`config.mk`:
```
export PLATFORM = asap7
export DESIGN_NAME = eth_tx_pkt_loader
export DESIGN_NICKNAME = d
export VERILOG_FILES = /design/src/rtl/eth_tx_pkt_loader.sv
export SDC_FILE = /design/constraint.sdc
export NUM_CORES = 1
export LEC_CHECK = 0
export BUFFER_PORTS_ARGS = -buffer_cell BUFx2_ASAP7_75t_R
export CORE_MARGIN = 2
export CORE_UTILIZATION = 30
export CORNER = BC
export CTS_CLUSTER_SIZE = 24
export DETAILED_ROUTE_END_ITERATION = 8
export SYNTH_ARGS = -nofsm -noshare
export SYNTH_HDL_FRONTEND = slang
export SYNTH_SLANG_ARGS = --single-unit
```
`constraint.sdc`:
```
# times in ps, capacitances in fF
create_clock -name Clk -period 220 [get_ports Clk]
set_input_delay 33 -clock Clk [delete_from_list [all_inputs] [get_ports Clk]]
set_output_delay 33 -clock Clk [all_outputs]
set_load 5 [all_outputs]
```
`src/rtl/eth_tx_pkt_loader.sv`:
```
// ---------------------------------------------------------------------------
// eth_tx_pkt_loader
//
// Feeds the Ethernet RMII TX byte FIFO from a byte-wide valid/ready stream,
// one payload frame per transaction. Short frames are zero-padded up to
// pMIN_PAYLOAD bytes. Frames longer than pMAX_PAYLOAD are truncated: the
// excess bytes are accepted and dropped. Once a frame is fully buffered and
// the TX controller is idle, the loader pulses Eth_Pkt_Rdy. It then waits for
// the controller to finish the frame before it accepts the next one, so the
// FIFO running empty always means "end of frame" to the controller.
//
// Ports
//   Clk          system clock (shared with the TX controller and the FIFO)
//   Rst          synchronous, active-high reset
//   S_Data       payload byte
//   S_Valid      S_Data is valid
//   S_Last       current byte is the last byte of the frame
//   S_Ready      loader accepts a byte this cycle (combinational)
//   Fifo_Full    TX FIFO full flag
//   Fifo_Wr      FIFO write strobe (combinational)
//   Fifo_Din     FIFO write data (combinational)
//   Tx_En        high while the TX controller is sending a frame
//   Eth_Pkt_Rdy  one-cycle pulse: frame buffered, start transmission
//   Pkt_Len      payload bytes written for the last frame, padding included
//   Ovf_Err      one-cycle pulse: the frame exceeded pMAX_PAYLOAD
// ---------------------------------------------------------------------------
module eth_tx_pkt_loader #(
  parameter int pMIN_PAYLOAD = 46,
  parameter int pMAX_PAYLOAD = 1500,
  parameter int pLEN_W       = 11
) (
  input  logic              Clk,
  input  logic              Rst,
  input  logic [7:0]        S_Data,
  input  logic              S_Valid,
  input  logic              S_Last,
  output logic              S_Ready,
  input  logic              Fifo_Full,
  output logic              Fifo_Wr,
  output logic [7:0]        Fifo_Din,
  input  logic              Tx_En,
  output logic              Eth_Pkt_Rdy,
  output logic [pLEN_W-1:0] Pkt_Len,
  output logic              Ovf_Err
);

  localparam logic [pLEN_W-1:0] LP_MIN = pLEN_W'(pMIN_PAYLOAD);
  localparam logic [pLEN_W-1:0] LP_MAX = pLEN_W'(pMAX_PAYLOAD);

  typedef enum logic [2:0] {
    IDLE,
    LOAD,
    PAD,
    DISCARD,
    READY,
    WAIT_START,
    WAIT_DONE
  } state_t;

  state_t            r_state;
  logic [pLEN_W-1:0] r_cnt;
  logic              r_pkt_rdy;
  logic              r_ovf;
  logic [pLEN_W-1:0] r_pkt_len;

  logic              w_in_load;
  logic              w_in_pad;
  logic              w_in_discard;
  logic              w_s_ready;
  logic              w_accept;
  logic [pLEN_W-1:0] w_cnt_inc;

  assign w_in_load    = (r_state == LOAD);
  assign w_in_pad     = (r_state == PAD);
  assign w_in_discard = (r_state == DISCARD);

  // LOAD is back-pressured by the FIFO. DISCARD throws bytes away, so it
  // never stalls the source.
  assign w_s_ready = (w_in_load & ~Fifo_Full) | w_in_discard;
  assign w_accept  = S_Valid & w_s_ready;

  // cnt never exceeds pMAX_PAYLOAD: LOAD leaves at the pMAX-th write and PAD
  // stops at pMIN, so this increment cannot wrap.
  assign w_cnt_inc = r_cnt + 1'b1;

  // Write in the accept cycle (zero latency). Pad writes are gated only by
  // Fifo_Full. Both paths keep Fifo_Wr low while the FIFO is full.
  assign S_Ready  = w_s_ready;
  assign Fifo_Wr  = (w_in_load & S_Valid & ~Fifo_Full) | (w_in_pad & ~Fifo_Full);
  assign Fifo_Din = w_in_load ? S_Data : 8'h00;

  assign Eth_Pkt_Rdy = r_pkt_rdy;
  assign Pkt_Len     = r_pkt_len;
  assign Ovf_Err     = r_ovf;

  always_ff @(posedge Clk) begin
    if (Rst) begin
      r_state   <= IDLE;
      r_cnt     <= '0;
      r_pkt_rdy <= 1'b0;
      r_ovf     <= 1'b0;
      r_pkt_len <= '0;
    end else begin
      // Both flags are one-cycle pulses. They fall back to 0 unless set below.
      r_pkt_rdy <= 1'b0;
      r_ovf     <= 1'b0;

      case (r_state)
        IDLE: begin
          if (!Tx_En) begin
            r_state <= LOAD;
            r_cnt   <= '0;
          end
        end

        LOAD: begin
          if (w_accept) begin
            r_cnt <= w_cnt_inc;
            if (S_Last) begin
              r_state <= (w_cnt_inc >= LP_MIN) ? READY : PAD;
            end else if (w_cnt_inc == LP_MAX) begin
              // The frame is full but not finished. Drop the rest of it.
              // A frame that ends exactly on pMAX takes the S_Last path
              // above and is not an overflow.
              r_state <= DISCARD;
              r_ovf   <= 1'b1;
            end
          end
        end

        PAD: begin
          if (!Fifo_Full) begin
            r_cnt <= w_cnt_inc;
            if (w_cnt_inc == LP_MIN) r_state <= READY;
          end
        end

        DISCARD: begin
          if (S_Valid && S_Last) r_state <= READY;
        end

        READY: begin
          r_pkt_len <= r_cnt;
          // Do not start while the controller is still busy.
          if (!Tx_En) begin
            r_pkt_rdy <= 1'b1;
            r_state   <= WAIT_START;
          end
        end

        // Hold off the next frame until the controller has picked this one
        // up and finished it, so that Fifo_Empty stays a clean end-of-frame
        // marker for the controller.
        WAIT_START: begin
          if (Tx_En) r_state <= WAIT_DONE;
        end

        WAIT_DONE: begin
          if (!Tx_En) r_state <= IDLE;
        end

        default: r_state <= IDLE;
      endcase
    end
  end

endmodule

```
* Word-level counts from Yosys, hierarchy flattened *
Index checks and enable logic that the tools add are counted.

operators by class
  eq/ne operators = 17
  muxes and demuxes = 19
  magnitude comparators = 1
  add/sub/neg operators = 1
  bitwise gates (word level) = 11
  reductions and logical operators = 7

operators by type and width
  operator                 number
  $mux W11                 3
  $mux W3                  11
  $pmux W11 S3             1
  $pmux W3 S7              1
  $add A11 B1 Y11 const B  1
  $eq A11 B11 Y1 const B   1
  $eq A11 B6 Y1 const B    1
  $ge A11 B6 Y1 const B    1
  $ne A2 B2 Y1 const B     5
  $eq A3 B3 Y1 const B     3
  $reduce_and A9 Y1        1
  $mux W8                  1
  $eq A3 B2 Y1 const B     2
  $ne A2 B1 Y1 const B     3
  $and A1 B1 Y1            5
  $not A1 Y1               4
  $reduce_and A4 Y1        1
  $reduce_or A4 Y1         1
  $eq A3 B1 Y1 const B     1
  $logic_not A3 Y1         1
  $ne A3 B2 Y1 const B     1
  $reduce_bool A3 Y1       1
  $mux W1                  2
  $or A1 B1 Y1             2
  other kinds (2)          2

storage, ports and cells
  word-level logic and storage cells = 61
  input port bits = 14
  register bits = 27
  output and inout bits = 23

* Depth between registers and ports, before layout *
Gate-level depths: netlist of run 1.

  depth after elaboration = 6
  gate-level depth with buffers = 8
  depth with buffers taken out = 7

* Worst setup path before layout of run 1 *
Ideal clock, no wire load.

  path kind = flip-flop to flip-flop
  start = register r_cnt[0]
  end = register r_cnt[10]
  slack = 5.1 ps
  cell stages (with the launch flop) = 9
  library setup time = 14.9 ps
  path buffers = 2
  clock period less this slack = 214.9 ps
  data required time = 205.1 ps
  data arrival time = 200.0 ps
  cells stage by stage = DFFHQNx1 -> BUFx6f -> OR4x1 -> BUFx6f -> OR3x2 -> OR3x1 -> XNOR2x1 -> OAI22x1 -> AND2x4

between the ends
  cells in the longest elaborated chain, start to end = 3
  elaborated cells on any way between the ends = 4
  those cells by class = add/sub: 1; mux: 3

RTL lines
  item                                RTL line  RTL
  start: declaration                  61        logic [pLEN_W-1:0] r_cnt;
  start signal: assignment            118       r_cnt <= w_cnt_inc;
  start signal: assignment            133       r_cnt <= w_cnt_inc;
  $add A11 B1 Y11 *                   84        assign w_cnt_inc = r_cnt + 1'b1;
  $mux W11, on equally long branches  132, 117
  $pmux W11 S3 *                      108       case (r_state)

Mark *: on every way between the ends. The rest lies on a longest branch, timed or not. The select of a mux whose other input is x is not followed.
A chain may end at the register's enable or synchronous reset.

* Final worst setup path of run 1 *
  start = register r_state[1]
  end = output port Fifo_Wr

between the ends
  cells in the longest elaborated chain, start to end = 4
  elaborated cells on any way between the ends = 6
  those cells by class = eq/ne: 2; bitwise: 4

RTL lines
  item                        RTL line  RTL
  start: declaration          60        state_t r_state;
  start signal: assignment    120       r_state <= (w_cnt_inc >= LP_MIN) ? READY : PAD;
  $eq A3 B1 Y1                73        assign w_in_load = (r_state == LOAD);
  $and A1 B1 Y1 (2 in a row)  89        assign Fifo_Wr = (w_in_load & S_Valid & ~Fifo_Full) | (w_in_pad & ~Fifo_Full);
  $or A1 B1 Y1 *              89
  end: declaration            39        output logic Fifo_Wr,

Mark *: on every way between the ends. The rest lies on a longest branch, timed or not.

==> flow_summary.ini, run 1 <==
[drt]
first_iter_violations = 25
wl_m4_microns = 42
wl_per_cell_microns = 1.717
avgViaCountPerCell = 6.181
firstDrtPassIters = 2
drc = 0
vias = 1984
wl_m2_microns = 202
finalWirelength_microns = 551
ant_nets = 0
route.m3.wl_microns = 269
highest_layer = M5

[outcome]
violations = setup timing
status = finished, violations left

[run]
maxCapViolations = 0

[global_routing]
grt_pass1_wl_microns = 865
grt_usage_pct = 3.777
grt_start_max_net_pins = 17
gr-total-overflow = 0
grt_pass1_vias = 1837

[sta]
fin_crit_sh_pct = 102.8
hold_viol_final = 0
setup_ws_ps = -6.050
fin_crit_ps = 226.1
max_freq_mhz = 4424
setup_viol = 1
worst_slew_pin_slew_ps = 53.18
skew_ps = 4.276
maxSlewViolCount = 0
slew_headroom_pct = 83.38
grt_setup_unrepaired = true

[worst_setup_path]
crit_path_start = r_state[1]
arrival_ps = 193
crit_fanout = 4
endpoint_kind = primary output
r2r-end = r_state[2]
reg2reg_depth = 6
r2r_setup_slack_ps = 11
crit-reg2reg-launch = r_cnt[4]
critical_path.startpoint_type = register
cp-endpoint = Fifo_Wr
path_class = register to primary output
worstPathRequired_ps = 187

[synth]
ys_warn_count = 1
synthTopCellsByArea = DFFHQNx1, AO21x1, OA211x2, INVx1, AND2x2
synth_seq_cells = 27
syn_area_sq_um = 24.95
syn_inst = 213
yosys.area.top_type = DFFHQNx1
ys_types = 33
synth_nets = 227
syn_area_per_cell_sq_um = 0.1171
async_flop_share_pct = 0
synth_common_cells = INVx1, DFFHQNx1, AO21x1, OA211x2, AND2x2
ys.flop_type = DFFHQNx1
seq_area_frac_synth_pct = 31.56
synth_top_area_share_pct = 31.56
yosysMostFrequentCell = INVx1

[floorplan]
pin_count = 37
die_w_microns = 13.12
die_area_sq_um = 172.1
initial_core_util_pct = 31.05
fp-row-count = 33
core_sq_um = 80.35
die-height_microns = 13.12

[placed_design]
portBuffers = 36
pre_cts_ws_ps = 13.90
gp_congestion = 0.5497
dp_hpwl_microns = 444.9

[worst_hold_path]
hold_path_class = input pin to register
min_from = Tx_En
hold-path-cell-count = 3

[power]
p_seq_share_pct = 29.8
p_leak_uw = 0.02049
p_total_uw = 839.2
ir_drop_uv = 5321
switchingPower_uw = 329.0
power_frac_comb_pct = 53.3
p_clk_share_pct = 17.0
p_int_uw = 510.2
cellPowerDensity_nw_per_um2 = 27540
p_sw_share_pct = 39.20

[final_layout]
fin_util_pct = 37.92
antennaDiodeCount = 0
area.growth.synth_to_final_pct = 22.15
fillers = 405
layout-drive-gt1-share_pct = 41.57
final_nets = 270

[clock_network]
hold_buffers = 0
cts_tree = built
clock_path_buffers = 2
clock_latency_ps = 40
cts_buffers = 3
numClockSinks = 27
htreeDepth = 1
clk_pin_slew_worst_paths_ps = 35
root_buffer = BUFx2
## per-layer routing
layer	track usage (%)	vias to the layer above
M7	0	-
M6	0	0
M5	1.889	0
M4	1.372	32
M3	7.605	99
M2	7.516	1041
M1	-	812
## worst max-delay path: stages, from the launching register on
cell      delay, ps
DFFHQNx1         48
AND2x2           21
AO32x1           23
OA211x2          28
NAND2x2          11
INVx2             8
BUFx6f           14
## layout make-up
type | count | area [sq um] | share of cell area [%]
inverter | 33 | 1.473 | 4.833
clock buffer | 4 | 0.6561 | 2.153
multi-input combinational | 139 | 14.45 | 47.42
tap | 66 | 1.925 | 6.316
sequential | 27 | 7.873 | 25.84
timing repair buffer | 52 | 4.097 | 13.44
## how the worst min path moves through the flow
stage / endpoint / slack [ps]
finish: Eth_Pkt_Rdy / 7
global route: Eth_Pkt_Rdy / 7
CTS: Eth_Pkt_Rdy / 7
detailed placement: Pkt_Len[0] / 52
global placement: Pkt_Len[0] / 52
floorplan: Eth_Pkt_Rdy / 37
## power by group through the flow
stage	combinational, uW	clock [uW]	sequential (uW)
after global routing	467	149	252
after global placement	434	0	257
after floorplan	364	0	250
after detailed placement	433	0	257
final	447	142	250
after CTS	451	144	250
## metrics by stage
| step | hold slack [ps] | instance area [sq um] | cells | TNS [ps] |
|---|---|---|---|---|
| floorplan | 36.60 | 24.95 | 213 | 0 |
| global placement | 51.58 | 29.52 | 315 | 0 |
| detailed placement | 52.01 | 29.52 | 315 | 0 |
| CTS | 6.642 | 30.47 | 321 | -8.200 |
| global route | 6.836 | 30.47 | 321 | -13.82 |
| finish | 7.464 | 30.47 | 321 | -6.050 |
## flip-flops by register name, summed over array words and instances (netlist names)
name / flops
Pkt_Len: 11
r_cnt: 11
Eth_Pkt_Rdy: 1
r_state: 3
Ovf_Err: 1
## kinds of logic (layout without fill, tap and decap cells)
kind of cell | after synthesis | after routing | synth area share [%]
AND/OR/NAND/NOR | 71 | 71 | 26.83
buffers and inverters | 47 | 89 | 10.58
flip-flops | 27 | 27 | 31.56
AO/OA/AOI/OAI | 66 | 66 | 29.69
XOR/XNOR | 2 | 2 | 1.344
## what timing repair did
| action | 4_1_cts | 5_1_grt |
|---|---|---|
| resized for setup | 6 | 0 |
| setup buffers | 2 | 0 |
| pin swaps | 3 | 3 |
| endpoints found under the setup margin | 9 | 1 |
| endpoints found under the hold margin | 0 | 0 |
## placed cells by master, fill, tap and decap left out, types with 2 or more instances in the layout
cell and count:
OA211x2 16, INVx2 2, AOI21x1 10, NOR2x1 4, AND3x1 3, OAI21x1 4
AND4x1 6, AND2x2 14, INVx1 31, OA21x2 4, OR3x1 13, BUFx2 38
OR4x1 6, AO21x1 24, AOI211x1 2, DFFHQNx1 27, OR2x2 5, BUFx3 16
NAND2x1 13
Note: power is estimated with default switching activity, not from simulation.
==> run 2, diff against run 1 <==
CORE_UTILIZATION = 29   (was 30)
GPL_TIMING_DRIVEN = 0   (was not set)
==> run 2 against run 1 <==
Effect of this change: the flow still finishes with violations (setup timing); die area grew 2.4%; hold slack gained 1.6 ps; critical path type unchanged; global-route usage shrank 0.066 points; final cell count grew 4.4%; core utilization grew 0.83 points; wire length shrank 0.91%; largest cell class unchanged; register-to-register slack lost 6 ps; clock skew grew 1.0 ps; clock-buffer cell count is the same; critical endpoint unchanged; power is essentially flat.
==> flow_summary.ini, run 2 (same netlist as run 1, synthesis figures left out) <==
[sta]
fin_crit_ps = 226.3
skew_ps = 5.291
fin_crit_sh_pct = 102.9
grt_setup_unrepaired = true
max_freq_mhz = 4419
hold_slack_ps = 9.015
slew_headroom_pct = 85.26
setup_viol = 1
hold_viol_final = 0
worst_slew_pin_slew_ps = 47.17
setup_ws_ps = -6.294
maxSlewViolCount = 0

[worst_setup_path]
endpoint_kind = primary output
arrival_ps = 193
critical_path.startpoint_type = register
slowest_stage = DFFHQNx1
crit_fanout = 4
crit_path_cell_trace = BUFx6f > AND2x4 > AO32x1 > OA211x2 > NAND2x2 > INVx2 > BUFx6f
worst-path-buf-inv = 3
path_class = register to primary output
max_stage_delay_ps = 42
worstPathRequired_ps = 187
crit_top_cell = BUFx6f
crit_family = compound AO/OA/AOI/OAI gates

[placed_design]
portBuffers = 36
dp_hpwl_microns = 426.8
pre_cts_ws_ps = -6.090
gp_congestion = 0.5636

[clock_network]
cts_tree = built
root_buffer = BUFx2
htreeDepth = 1
hold_buffers = 0
clk_pin_slew_worst_paths_ps = 33
numClockSinks = 27
cts_buffers = 3
clock_path_buffers = 2
clock_latency_ps = 40

[floorplan]
pin_count = 37
core_sq_um = 81.79
fp-row-count = 33
die_area_sq_um = 176.2
initial_core_util_pct = 30.50
die_w_microns = 13.27
die-height_microns = 13.27

[final_layout]
area.growth.synth_to_final_pct = 27.06
fin_util_pct = 38.75
antennaDiodeCount = 0
mostFrequentLayoutCells = BUFx2, INVx1, DFFHQNx1
final_common_cell = BUFx2
final_nets = 284
layout-drive-gt1-share_pct = 44.61

[global_routing]
grt_pass1_wl_microns = 880
grt_usage_pct = 3.711
grt_pass1_vias = 1837
gr-total-overflow = 0
grt_start_max_net_pins = 16

[drt]
wl_m4_microns = 35
route.m3.wl_microns = 264
first_iter_violations = 36
wl_per_cell_microns = 1.630
avgViaCountPerCell = 6.039
wl_m2_microns = 220
finalWirelength_microns = 546
vias = 2023
firstDrtPassIters = 4
drc = 0
ant_nets = 0

[outcome]
violations = setup timing
status = finished, violations left

[power]
ir_drop_uv = 5664
p_leak_uw = 0.02231
cellPowerDensity_nw_per_um2 = 26460

[worst_hold_path]
hold_path_class = input pin to register

[run]
maxCapViolations = 0
[run 2: changes by cell type in the layout (fill, tap and decap cells not counted)]
| cell | previous run | this run |
|---|---|---|
| BUFx12 | 0 | 1 |
| BUFx24 | 1 | 0 |
| AND2x2 | 14 | 13 |
| AND2x4 | 1 | 2 |
| BUFx6f | 1 | 5 |
| DFFHQNx2 | 0 | 1 |
| AND3x1 | 3 | 4 |
| BUFx3 | 16 | 20 |
| BUFx2 | 38 | 44 |
| DFFHQNx1 | 27 | 26 |
| AND3x2 | 1 | 0 |
[run 2: worst register-to-register path, delay by kind of cell (launching register included)]
family / cells / stage delay [ps]
AOI/OAI and AO/OA: 3 / 49
buffers and inverters: 1 / 19
DFF: 1 / 50
and+or+nand+nor: 3 / 88
[run 2: cell type report]
type	count	area [sq um]
buffer	14	1.327
clock buffer	4	0.4520
fill	460	50.10
inverter	33	1.473
multi-input combinational	139	14.49
sequential	27	7.888
tap	66	1.925
timing repair buffer	52	4.141
[run 2: path summary, 6_finish.rpt]
kind | startpoint | to | slack (ps) | cells past startpoint
max reg2reg | r_cnt[3] | r_state[2] | 5 | 7
min | Tx_En | Eth_Pkt_Rdy | 9 | 3
min reg2reg | Pkt_Len[0] | Pkt_Len[0] | 53 | 2
max | r_state[0] | Fifo_Wr | -6 | 7
[run 2: metal layers]
| layer | part of all wire (%) | track usage, % |
|---|---|---|
| M3 | 48 | 7.543 |
| M2 | 40 | 8.009 |
| M6 | 0 | 0 |
| M4 | 6.4 | 1.175 |
| M7 | 0 | 0 |
| M5 | 4.6 | 1.225 |
[run 2: power breakdown]
| group | switching, uW | internal (uW) | total [uW] |
|---|---|---|---|
| registers | 7.92 | 234 | 242 |
| logic | 265 | 223 | 489 |
| clock network | 58.0 | 49.8 | 108 |
| total | 331 | 507 | 839 |
[run 2: through the flow]
stage | cells | power [uW] | cell area, sq um | TNS [ps]
after floorplan | 213 | 613.6 | 24.95 | 0
final | 335 | 838.7 | 31.70 | -6.294
after global routing | 335 | 870.2 | 31.70 | -14.15
after detailed placement | 315 | 686.6 | 29.50 | -15.29
after global placement | 315 | 686.1 | 29.50 | -12.70
after CTS | 330 | 838.2 | 31.14 | -9.046
[run 2: timing repair]
action	4_1_cts	5_1_grt
resized for setup	8	5
setup buffers	11	5
setup endpoints to repair	12	12
pin swaps	7	6
